<file path="src/rtl/ac97_codec_link.sv">
// Codec-side AC'97 link: bit clock generation, command/playback receive, status/capture transmit.
// Optional AC97_LOOPBACK_EN: register 0x1E bit0 routes received playback samples into capture slots.
`timescale 1ns/1ps
module ac97_codec_link #(
  parameter int unsigned CLK_DIV   = 2,
  parameter int unsigned READY_DLY = 64,
  parameter logic [15:0] RESET_ID  = 16'h0D40
) (
  input  logic        clk,
  input  logic        rst,
  input  logic        AC97_RST,
  output logic        AC_97_BIT_CLK,
  input  logic        AC97_SYNC,
  input  logic        AC97_SDATA_OUT,
  output logic        AC97_SDATA_IN,
  input  logic [15:0] adc_left,
  input  logic [15:0] adc_right,
  input  logic        adc_valid,
  output logic [15:0] dac_left,
  output logic [15:0] dac_right,
  output logic        dac_valid,
  output logic        codec_ready
);

  localparam int unsigned DIV_W = (CLK_DIV > 1) ? $clog2(CLK_DIV) : 1;
  localparam int unsigned RDY_W = $clog2(READY_DLY + 1);

  logic             srst_c;
  logic [DIV_W-1:0] div_cnt;
  logic             div_tc_c;
  logic             rise_c;
  logic             fall_c;
  logic             sync_q;
  logic             frame_start_c;
  logic [RDY_W-1:0] rdy_cnt;

  logic        rx_act;
  logic [7:0]  rx_cnt;
  logic [18:0] rx_sh;
  logic [19:0] rx_word_c;
  logic [4:0]  rx_tag;
  logic        rx_rd;
  logic [6:0]  rx_addr;
  logic [15:0] rx_left;
  logic        rd_pend;
  logic [6:0]  rd_addr;
  logic [15:0] rd_data_c;
  logic [15:0] regs [16];
`ifdef AC97_LOOPBACK_EN
  logic        dac_seen;
`endif

  logic        tx_act;
  logic [7:0]  tx_cnt;
  logic [15:0] tx_tag;
  logic [19:0] tx_s1;
  logic [19:0] tx_s2;
  logic [19:0] tx_s3;
  logic [19:0] tx_s4;
  logic        tx_bit_c;
  logic [15:0] cap_l_c;
  logic [15:0] cap_r_c;
  logic        cap_v_c;

  assign srst_c        = !rst || !AC97_RST;
  assign div_tc_c      = (div_cnt == DIV_W'(CLK_DIV - 1));
  assign rise_c        = div_tc_c && !AC_97_BIT_CLK;
  assign fall_c        = div_tc_c && AC_97_BIT_CLK;
  assign frame_start_c = fall_c && AC97_SYNC && !sync_q;
  assign rx_word_c     = {rx_sh, AC97_SDATA_OUT};

  // Bit clock divider
  always_ff @(posedge clk) begin
    if (srst_c) begin
      div_cnt       <= '0;
      AC_97_BIT_CLK <= 1'b0;
    end else if (div_tc_c) begin
      div_cnt       <= '0;
      AC_97_BIT_CLK <= ~AC_97_BIT_CLK;
    end else begin
      div_cnt <= div_cnt + DIV_W'(1);
    end
  end

  // Codec-ready delay counted in bit clock rise strobes
  always_ff @(posedge clk) begin
    if (srst_c) begin
      rdy_cnt     <= '0;
      codec_ready <= 1'b0;
    end else if (rise_c && !codec_ready) begin
      if (rdy_cnt == RDY_W'(READY_DLY - 1)) codec_ready <= 1'b1;
      else                                   rdy_cnt     <= rdy_cnt + RDY_W'(1);
    end
  end

  always_comb begin
    rd_data_c = 16'h0000;
    if (rd_addr == 7'h00)      rd_data_c = RESET_ID;
    else if (rd_addr <= 7'h1E) rd_data_c = regs[rd_addr[4:1]];
  end

  // Receive: slots decoded as their last bit is sampled, so a restarted frame discards partial slots
  always_ff @(posedge clk) begin
    if (srst_c) begin
      sync_q    <= 1'b0;
      rx_act    <= 1'b0;
      rx_cnt    <= 8'd0;
      rx_sh     <= '0;
      rx_tag    <= '0;
      rx_rd     <= 1'b0;
      rx_addr   <= '0;
      rx_left   <= '0;
      rd_pend   <= 1'b0;
      rd_addr   <= '0;
      dac_left  <= '0;
      dac_right <= '0;
      dac_valid <= 1'b0;
      for (int i = 0; i < 16; i++) regs[i] <= '0;
`ifdef AC97_LOOPBACK_EN
      dac_seen  <= 1'b0;
`endif
    end else begin
      dac_valid <= 1'b0;
      if (fall_c) sync_q <= AC97_SYNC;
      if (frame_start_c) begin
        rx_act  <= 1'b1;
        rx_cnt  <= 8'd0;
        rd_pend <= 1'b0;
      end else if (fall_c && rx_act) begin
        rx_sh <= rx_word_c[18:0];
        if (rx_cnt == 8'd255) rx_act <= 1'b0;
        else                  rx_cnt <= rx_cnt + 8'd1;
        case (rx_cnt)
          8'd15: rx_tag <= rx_word_c[15:11];
          8'd35: begin
            rx_rd   <= rx_word_c[19];
            rx_addr <= rx_word_c[18:12];
            if (rx_tag[4] && rx_tag[3] && rx_word_c[19]) begin
              rd_pend <= 1'b1;
              rd_addr <= rx_word_c[18:12];
            end
          end
          8'd55: begin
            if (rx_tag[4] && rx_tag[3] && rx_tag[2] && !rx_rd && rx_addr <= 7'h1E) begin
              if (rx_addr[4:1] == 4'd0) begin
                for (int i = 0; i < 16; i++) regs[i] <= '0;
              end else begin
                regs[rx_addr[4:1]] <= rx_word_c[19:4];
              end
            end
          end
          8'd75: rx_left <= rx_word_c[19:4];
          8'd95: begin
            if (rx_tag[1] && rx_tag[0]) begin
              dac_left  <= rx_left;
              dac_right <= rx_word_c[19:4];
              dac_valid <= 1'b1;
`ifdef AC97_LOOPBACK_EN
              dac_seen  <= 1'b1;
`endif
            end
          end
          default: ;
        endcase
      end
    end
  end

  // Capture source selection
  always_comb begin
    cap_l_c = adc_left;
    cap_r_c = adc_right;
    cap_v_c = adc_valid;
`ifdef AC97_LOOPBACK_EN
    if (regs[15][0]) begin
      cap_l_c = dac_left;
      cap_r_c = dac_right;
      cap_v_c = dac_seen;
    end
`endif
  end

  // Serialiser: bit index within the outgoing frame
  always_comb begin
    tx_bit_c = 1'b0;
    if (tx_cnt < 8'd16)      tx_bit_c = tx_tag[4'(8'd15 - tx_cnt)];
    else if (tx_cnt < 8'd36) tx_bit_c = tx_s1[5'(8'd35 - tx_cnt)];
    else if (tx_cnt < 8'd56) tx_bit_c = tx_s2[5'(8'd55 - tx_cnt)];
    else if (tx_cnt < 8'd76) tx_bit_c = tx_s3[5'(8'd75 - tx_cnt)];
    else if (tx_cnt < 8'd96) tx_bit_c = tx_s4[5'(8'd95 - tx_cnt)];
  end

  // Transmit: frame contents snapshotted at frame start, shifted out on rise strobes
  always_ff @(posedge clk) begin
    if (srst_c) begin
      tx_act        <= 1'b0;
      tx_cnt        <= 8'd0;
      tx_tag        <= '0;
      tx_s1         <= '0;
      tx_s2         <= '0;
      tx_s3         <= '0;
      tx_s4         <= '0;
      AC97_SDATA_IN <= 1'b0;
    end else if (frame_start_c) begin
      tx_act <= 1'b1;
      tx_cnt <= 8'd0;
      tx_tag <= {codec_ready, rd_pend, rd_pend, cap_v_c, cap_v_c, 11'd0};
      tx_s1  <= rd_pend ? {1'b0, rd_addr, 12'h000} : 20'h00000;
      tx_s2  <= rd_pend ? {rd_data_c, 4'h0} : 20'h00000;
      tx_s3  <= cap_v_c ? {cap_l_c, 4'h0} : 20'h00000;
      tx_s4  <= cap_v_c ? {cap_r_c, 4'h0} : 20'h00000;
    end else if (rise_c) begin
      if (tx_act) begin
        AC97_SDATA_IN <= tx_bit_c;
        if (tx_cnt == 8'd255) tx_act <= 1'b0;
        else                  tx_cnt <= tx_cnt + 8'd1;
      end else begin
        AC97_SDATA_IN <= 1'b0;
      end
    end
  end

endmodule

</file>
<file path="config.mk">
export PLATFORM = ihp-sg13g2
export DESIGN_NAME = ac97_codec_link
export DESIGN_NICKNAME = d
export VERILOG_FILES = /design/src/rtl/ac97_codec_link.sv
export SDC_FILE = /design/constraint.sdc
export NUM_CORES = 1
export LEC_CHECK = 0
export ABC_AREA = 1
export BUFFER_PORTS_ARGS = -buffer_cell sg13g2_buf_1
export CORE_ASPECT_RATIO = 1.25
export CORE_MARGIN = 25
export CORE_UTILIZATION = 56
export CTS_CLUSTER_DIAMETER = 200
export DETAILED_ROUTE_END_ITERATION = 8
export GPL_ROUTABILITY_DRIVEN = 0
export MAX_ROUTING_LAYER = Metal4
export PLACE_DENSITY = 0.79
export SYNTH_ARGS = -nofsm -noshare
export SYNTH_HDL_FRONTEND = slang
export SYNTH_SLANG_ARGS = --single-unit
</file>
<file path="constraint.sdc">
create_clock -name clk -period 2 [get_ports clk]
set_input_delay 0.1 -clock clk [delete_from_list [all_inputs] [get_ports clk]]
set_output_delay 0.1 -clock clk [all_outputs]
set_load 0.1 [all_outputs]
</file>
==> results of run 1 <==
[registers in the layout, summed over array words and instances, names as in the netlist, 8 cells and up, named ones only]
register / flops
tx_s2: 16
regs: 240
dac_right: 16
dac_left: 16
rx_cnt: 8
rx_sh: 19
tx_s3: 16
tx_cnt: 8
rx_left: 16
tx_s4: 16
[metal layers]
metal	track usage, %	up-vias	part of all wire (%)
Metal4	0.527	0	6.3
Metal1	-	8934	-
Metal5	-	-	0
Metal2	27.8	8105	53
Metal3	15.5	733	41
[power groups by stage]
| stage | Combinational, W | Clock (W) | Sequential (W) |
|---|---|---|---|
| 2_1_floorplan | 0.000193 | 0 | 0.0115 |
| 3_3_place_gp | 0.000243 | 0 | 0.0115 |
| 3_5_place_dp | 0.000246 | 0 | 0.0115 |
| 4_1_cts | 0.000288 | 0.00721 | 0.0114 |
| 5_1_grt | 0.000354 | 0.00749 | 0.0114 |
| 6_report | 0.000317 | 0.00719 | 0.0114 |
[cell usage after synthesis (7+ instances only)]
cell type    n  area share (%)
a21oi_1    223             5.5
a221oi_1    15            0.59
a22oi_1     36             1.1
buf_1      135             2.7
buf_2       32            0.79
buf_4       30             1.2
buf_8       12            0.77
dfrbpq_1   421              56
inv_1      298             4.4
nand2_1    361             7.2
nand2_2      7            0.21
nand3_1    132             3.3
nor2_1      85             1.7
nor2_2      10            0.30
nor2b_1     13            0.32
nor3_1      39            0.97
o21ai_1    472              12
[cell type report]
class	count	area, µm²
clock buffers	66	2970
fillers	3000	20800
inverters	304	1670
multi-input cells	1423	12400
flip-flops and latches	421	20600
tie cells	421	3060
repair buffers	368	3150
[stage by stage]
step | worst slack [ps] | std cells | total power (W) | utilization [%]
global placement | 102 | 2888 | 0.0117 | 62.1
finish | 154 | 3003 | 0.0189 | 67.8
global route | -37.9 | 3003 | 0.0192 | 67.8
floorplan | 248 | 2778 | 0.0117 | -
detailed placement | 49.8 | 2889 | 0.0118 | 62.1
CTS | 34.9 | 2988 | 0.0189 | 67.6
[path summary, 6_finish.rpt]
path,endpoint,cells past startpoint
worst max-delay path,regs[12][5]$_SDFFCE_PN0P_,14
worst min-delay path,rx_sh[0]$_SDFFE_PP0P_,3
worst max register to register,regs[12][5]$_SDFFCE_PN0P_,14
worst min register to register,div_cnt$_SDFF_PP0_,1
[kinds of logic (layout without fill, tap and decap cells)]
family / after synthesis / in the layout
other cells: 1 / 421
xor+xnor: 3 / 3
buf+inv: 513 / 738
flops: 421 / 421
compound gates: 747 / 747
simple gates: 673 / 673
[timing repair]
action / in CTS / in global routing
gates resized for setup: 0 / 14
hold buffers: 33 / 0
endpoints found under the hold margin: 33 / 0
setup buffers: 0 / 15
setup endpoints to repair: 0 / 110
[critical path: stages (launching register included)]
cell,delay [ps]
dfrbpq_1,210
nand2_2,80
nor2_2,80
inv_1,50
nor2_2,90
nand4_1,230
inv_2,70
nand2_2,90
nor2_2,130
nand2_2,110
buf_1,100
o21ai_1,110
buf_1,130
buf_2,150
o21ai_1,80
==> impl_metrics.tcl, run 1 <==
set metrics [dict create \
    ys_seq_elements 421 \
    swShare_pct 14.1 \
    synth_cells 2358 \
    tightest_slew_ps 456 \
    switching_power_w 0.00266 \
    clkPwrFrac_pct 38.0 \
    stdcell_area_mm2 0.0438 \
    clk_path_buf_depth 3 \
    rows 75 \
    grt_usage_pct 14.7 \
    drv_fanout 0 \
    drv_cap 0 \
    postPlaceCellArea_mm2 0.0402 \
    final_common_cell "o21ai_1" \
    leakage_nw 1560 \
    r2r-start "AC_97_BIT_CLK$_SDFFE_PP0P_" \
    layout_common_cells "o21ai_1 (472), tiehi (421), dfrbpq_1 (420)" \
    worstHoldStart "AC97_SDATA_OUT" \
    grt_max_degree 9 \
    drive_gt1_share_pct 4.60 \
    ys_warn_count 1 \
    clkSinkCount 421 \
    finalSetupViolations 0 \
    drtIter0Drc 1165 \
    grt_pass1_vias 17428 \
    start_util_pct 56.7 \
    wl_metal4_um 4860 \
    grt_pass1_wl_um 119000 \
    dp.final_hpwl_um 58300 \
    grt_overflow 0 \
    num_io_pins 74 \
    finalMaxSlewViolations 0 \
    yosysSeqAreaShare_pct 56.3 \
    n_antenna_cell 0 \
    status "complete, no violations" \
    taps 0 \
    cp-start-kind "flip-flop" \
    port-buffer-count 73 \
    vias 17772 \
    htree_levels 3 \
    power.density_mw_per_mm2 432 \
    ff2ff_setup_slack_ps 150 \
    die_y_um 336 \
    final_nets 3039 \
    root_buffer "buf_16" \
    dieArea_mm2 0.0937 \
    p_int_w 0.0163 \
    drtPass1Iterations 5 \
    required_ps 2150 \
    post-route-period-util_pct 92.3 \
    clk_pin_slew_ps 20 \
    drt_wl_total_um 76500 \
    detail-route-antenna-nets 0 \
    rsz0062_at_grt "true" \
    core_mm2 0.0646 \
    combPwrFrac_pct 1.7 \
    synth.avg_cell_area_um2 15.5 \
    antenna_found_initial 0 \
    fin_crit_ps 1850 \
    wl_per_cell_um 25.5 \
    netlist_area_mm2 0.0366 \
    synth_comb_area_leader "compound AO/OA/AOI/OAI gates" \
    critPathMaxFanout 8 \
    dr_wl_metal3_um 31300 \
    max_freq_mhz 542 \
    slew_headroom_pct 81.8 \
    hold_ws_ps 43.7 \
    synth.area.mux_share_pct 0 \
    skew_ps 6.02 \
    drc_errors 0 \
    cts_inserted_buffers 62 \
    clk_latency_ps 280 \
    finalHoldViolCount 0 \
    arrival_ps 2000 \
    ys.flop_type "dfrbpq_1" \
    irDropWorstVdd_v 0.0131 \
    seqPwrFrac_pct 60.3 \
    avgViaCountPerCell 5.92 \
    finalSetupTns_ps 0 \
    synth_compound_area_share_pct 18.9 \
    synth_simple_gate_area_share_pct 14.7 \
    synth_xor_area_share_pct 0.119 \
    critPathKind "reg2reg" \
    cts_tree "built" \
    area_delta_synth_final_pct 19.6 \
    startpoint "AC_97_BIT_CLK$_SDFFE_PP0P_" \
    fp.dieW_um 279 \
    min_path_type "in2reg" \
    wl_metal2_um 40300 \
    endpoint_kind "flip-flop" \
    synth_cell_types 30 \
]
Note: power is estimated with default switching activity, not from simulation.
==> run 2: changes to the inputs <==
Clock period 2 ns to 1.9 ns, I/O delays scaled along.
==> run 2 against run 1 <==
Setup slack got worse by 40 ps. Global-route usage hardly changed. Critical endpoint is now regs[9][4]$_SDFFCE_PN0P_. First-iteration DRC count increased by 8.2%. Sequential cell count did not move. Power increased by 5.3%. Hold slack better by 9.2 ps. Largest cell class unchanged. Die area is the same. Sequential share of layout area down 0.16 points. Clock skew grew 1.3 ps.
==> impl_metrics.tcl, run 2 (same netlist as run 1, synthesis figures left out) <==
set metrics [dict create \
    status "complete, no violations" \
    drv_fanout 0 \
    startpoint "rx_addr[2]$_SDFFE_PP0P_" \
    clk_path_buf_depth 3 \
    pre_cts_ws_ps 68.2 \
    htree_levels 3 \
    antenna_found_initial 0 \
    dp.final_hpwl_um 58100 \
    cts_tree "built" \
    fp.dieW_um 279 \
    cts_inserted_buffers 62 \
    critPathMaxFanout 8 \
    drtIter0Drc 1261 \
    grt_overflow 0 \
    vias 17851 \
    cp-start-kind "flip-flop" \
    stdcell_area_mm2 0.0440 \
    clkSinkCount 421 \
    arrival_ps 1930 \
    total_power_w 0.0199 \
    reg2reg_depth 11 \
    drt_wl_total_um 76200 \
    finalHoldViolCount 0 \
    layout_common_cells "o21ai_1 (472), tiehi (421), dfrbpq_1 (420)" \
    ff2ff_setup_slack_ps 110 \
    core_mm2 0.0646 \
    skew_ps 7.35 \
    required_ps 2040 \
    postPlaceCellArea_mm2 0.0403 \
    clk_latency_ps 280 \
    detail-route-antenna-nets 0 \
    max_freq_mhz 560 \
    grt_pass1_wl_um 119000 \
    leakage_nw 1540 \
    grt_max_degree 9 \
    fin_crit_ps 1790 \
    drc_errors 0 \
    die_y_um 336 \
    critPathKind "reg2reg" \
    irDropWorstVdd_v 0.0154 \
    post-route-period-util_pct 94.0 \
    grt_pass1_vias 17573 \
    reg_top3 "regs: 240 flops, rx_sh: 19 flops" \
    cp-endpoint "regs[9][4]$_SDFFCE_PN0P_" \
    n_antenna_cell 0 \
    drv_cap 0 \
    final_common_cell "o21ai_1" \
    rows 75 \
    r2r-start "rx_addr[2]$_SDFFE_PP0P_" \
    tightest_slew_ps 449 \
    avgViaCountPerCell 5.93 \
    finalWorstSetupSlack_ps 113 \
    largest_reg_flops 240 \
    num_io_pins 74 \
    grt_usage_pct 14.7 \
    utilization_pct 68.0 \
    start_util_pct 56.7 \
    largest_register "regs" \
    dpl.cell_count 2899 \
    power.density_mw_per_mm2 453 \
    wl_per_cell_um 25.3 \
    min_path_type "in2reg" \
    port-buffer-count 73 \
    taps 0 \
    final_nets 3048 \
    finalSetupViolations 0 \
    rsz0062_at_grt "true" \
    layout.cells.non_filler 3012 \
    root_buffer "buf_16" \
    endpoint_kind "flip-flop" \
    slew_headroom_pct 82.1 \
    clk_pin_slew_ps 20 \
    dieArea_mm2 0.0937 \
    drtPass1Iterations 5 \
    drive_gt1_share_pct 5.31 \
    reg2reg_to "regs[9][4]$_SDFFCE_PN0P_" \
    finalMaxSlewViolations 0 \
    area_delta_synth_final_pct 20.0 \
]
## run 2: cell count changes in the layout (fill, tap and decap cells not counted)
cell / change
buf_1: -11
buf_4: +1
inv_2: +1
dlygate4sd3_1: -1
buf_8: +3
buf_2: +17
inv_1: -1
## run 2: worst max-delay path, cell delays in order, from the launching register on
cell	delay, ps
dfrbpq_1	210
nand2_2	130
nor2_1	150
nand3_1	110
nand4_1	70
nor2_1	40
a21oi_1	200
buf_8	160
buf_1	110
nand2_1	170
buf_2	180
o21ai_1	110
## run 2: what timing repair did
item	CTS	global route
hold endpoints to repair	32	0
endpoints found under the setup margin	0	170
setup buffers	0	15
gates resized for setup	0	18
hold buffers	32	0
## run 2: worst min-delay path by stage
stage                 start  slack [ps]                      to  cells past startpoint
3_5_place_dp   adc_right[0]         260   tx_s4[4]$_SDFFE_PP0P_                      3
2_1_floorplan  adc_right[9]         190  tx_s4[13]$_SDFFE_PP0P_                      2
4_1_cts           AC97_SYNC           7     sync_q$_SDFFE_PP0P_                      3
5_1_grt           AC97_SYNC           6     sync_q$_SDFFE_PP0P_                      3
3_3_place_gp   adc_right[2]         260   tx_s4[6]$_SDFFE_PP0P_                      3
6_report          AC97_SYNC          50     sync_q$_SDFFE_PP0P_                      3
## run 2: power by group
part,switching [W],internal (W),total (W)
sequential,0.00000197,0.0120,0.0120
clock,0.00256,0.00501,0.00757
combinational,0.000242,0.0000911,0.000333
## run 2: routing by layer
metal	vias up	routed length, µm	GRT usage [%]	part of all wire [%]
Metal5	-	0	-	0
Metal4	0	5220	0.618	6.8
Metal3	723	31100	15.6	41
Metal2	8159	39900	27.6	52
Metal1	8969	-	-	-
## run 2: final cells by class
type,count,area (µm²)
fill,3069,20700
inverter,304,1670
clock buffer,66,2970
multi-input combinational,1423,12400
tie,421,3060
sequential,421,20600
timing repair buffer,377,3290
## run 2: metrics by stage
stage / TNS [ps] / hold WS (ps)
after CTS: 0 / 7.09
final: 0 / 52.9
after global routing: -466 / 5.98
after global placement: 0 / 261
after detailed placement: 0 / 262
after floorplan: 0 / 194
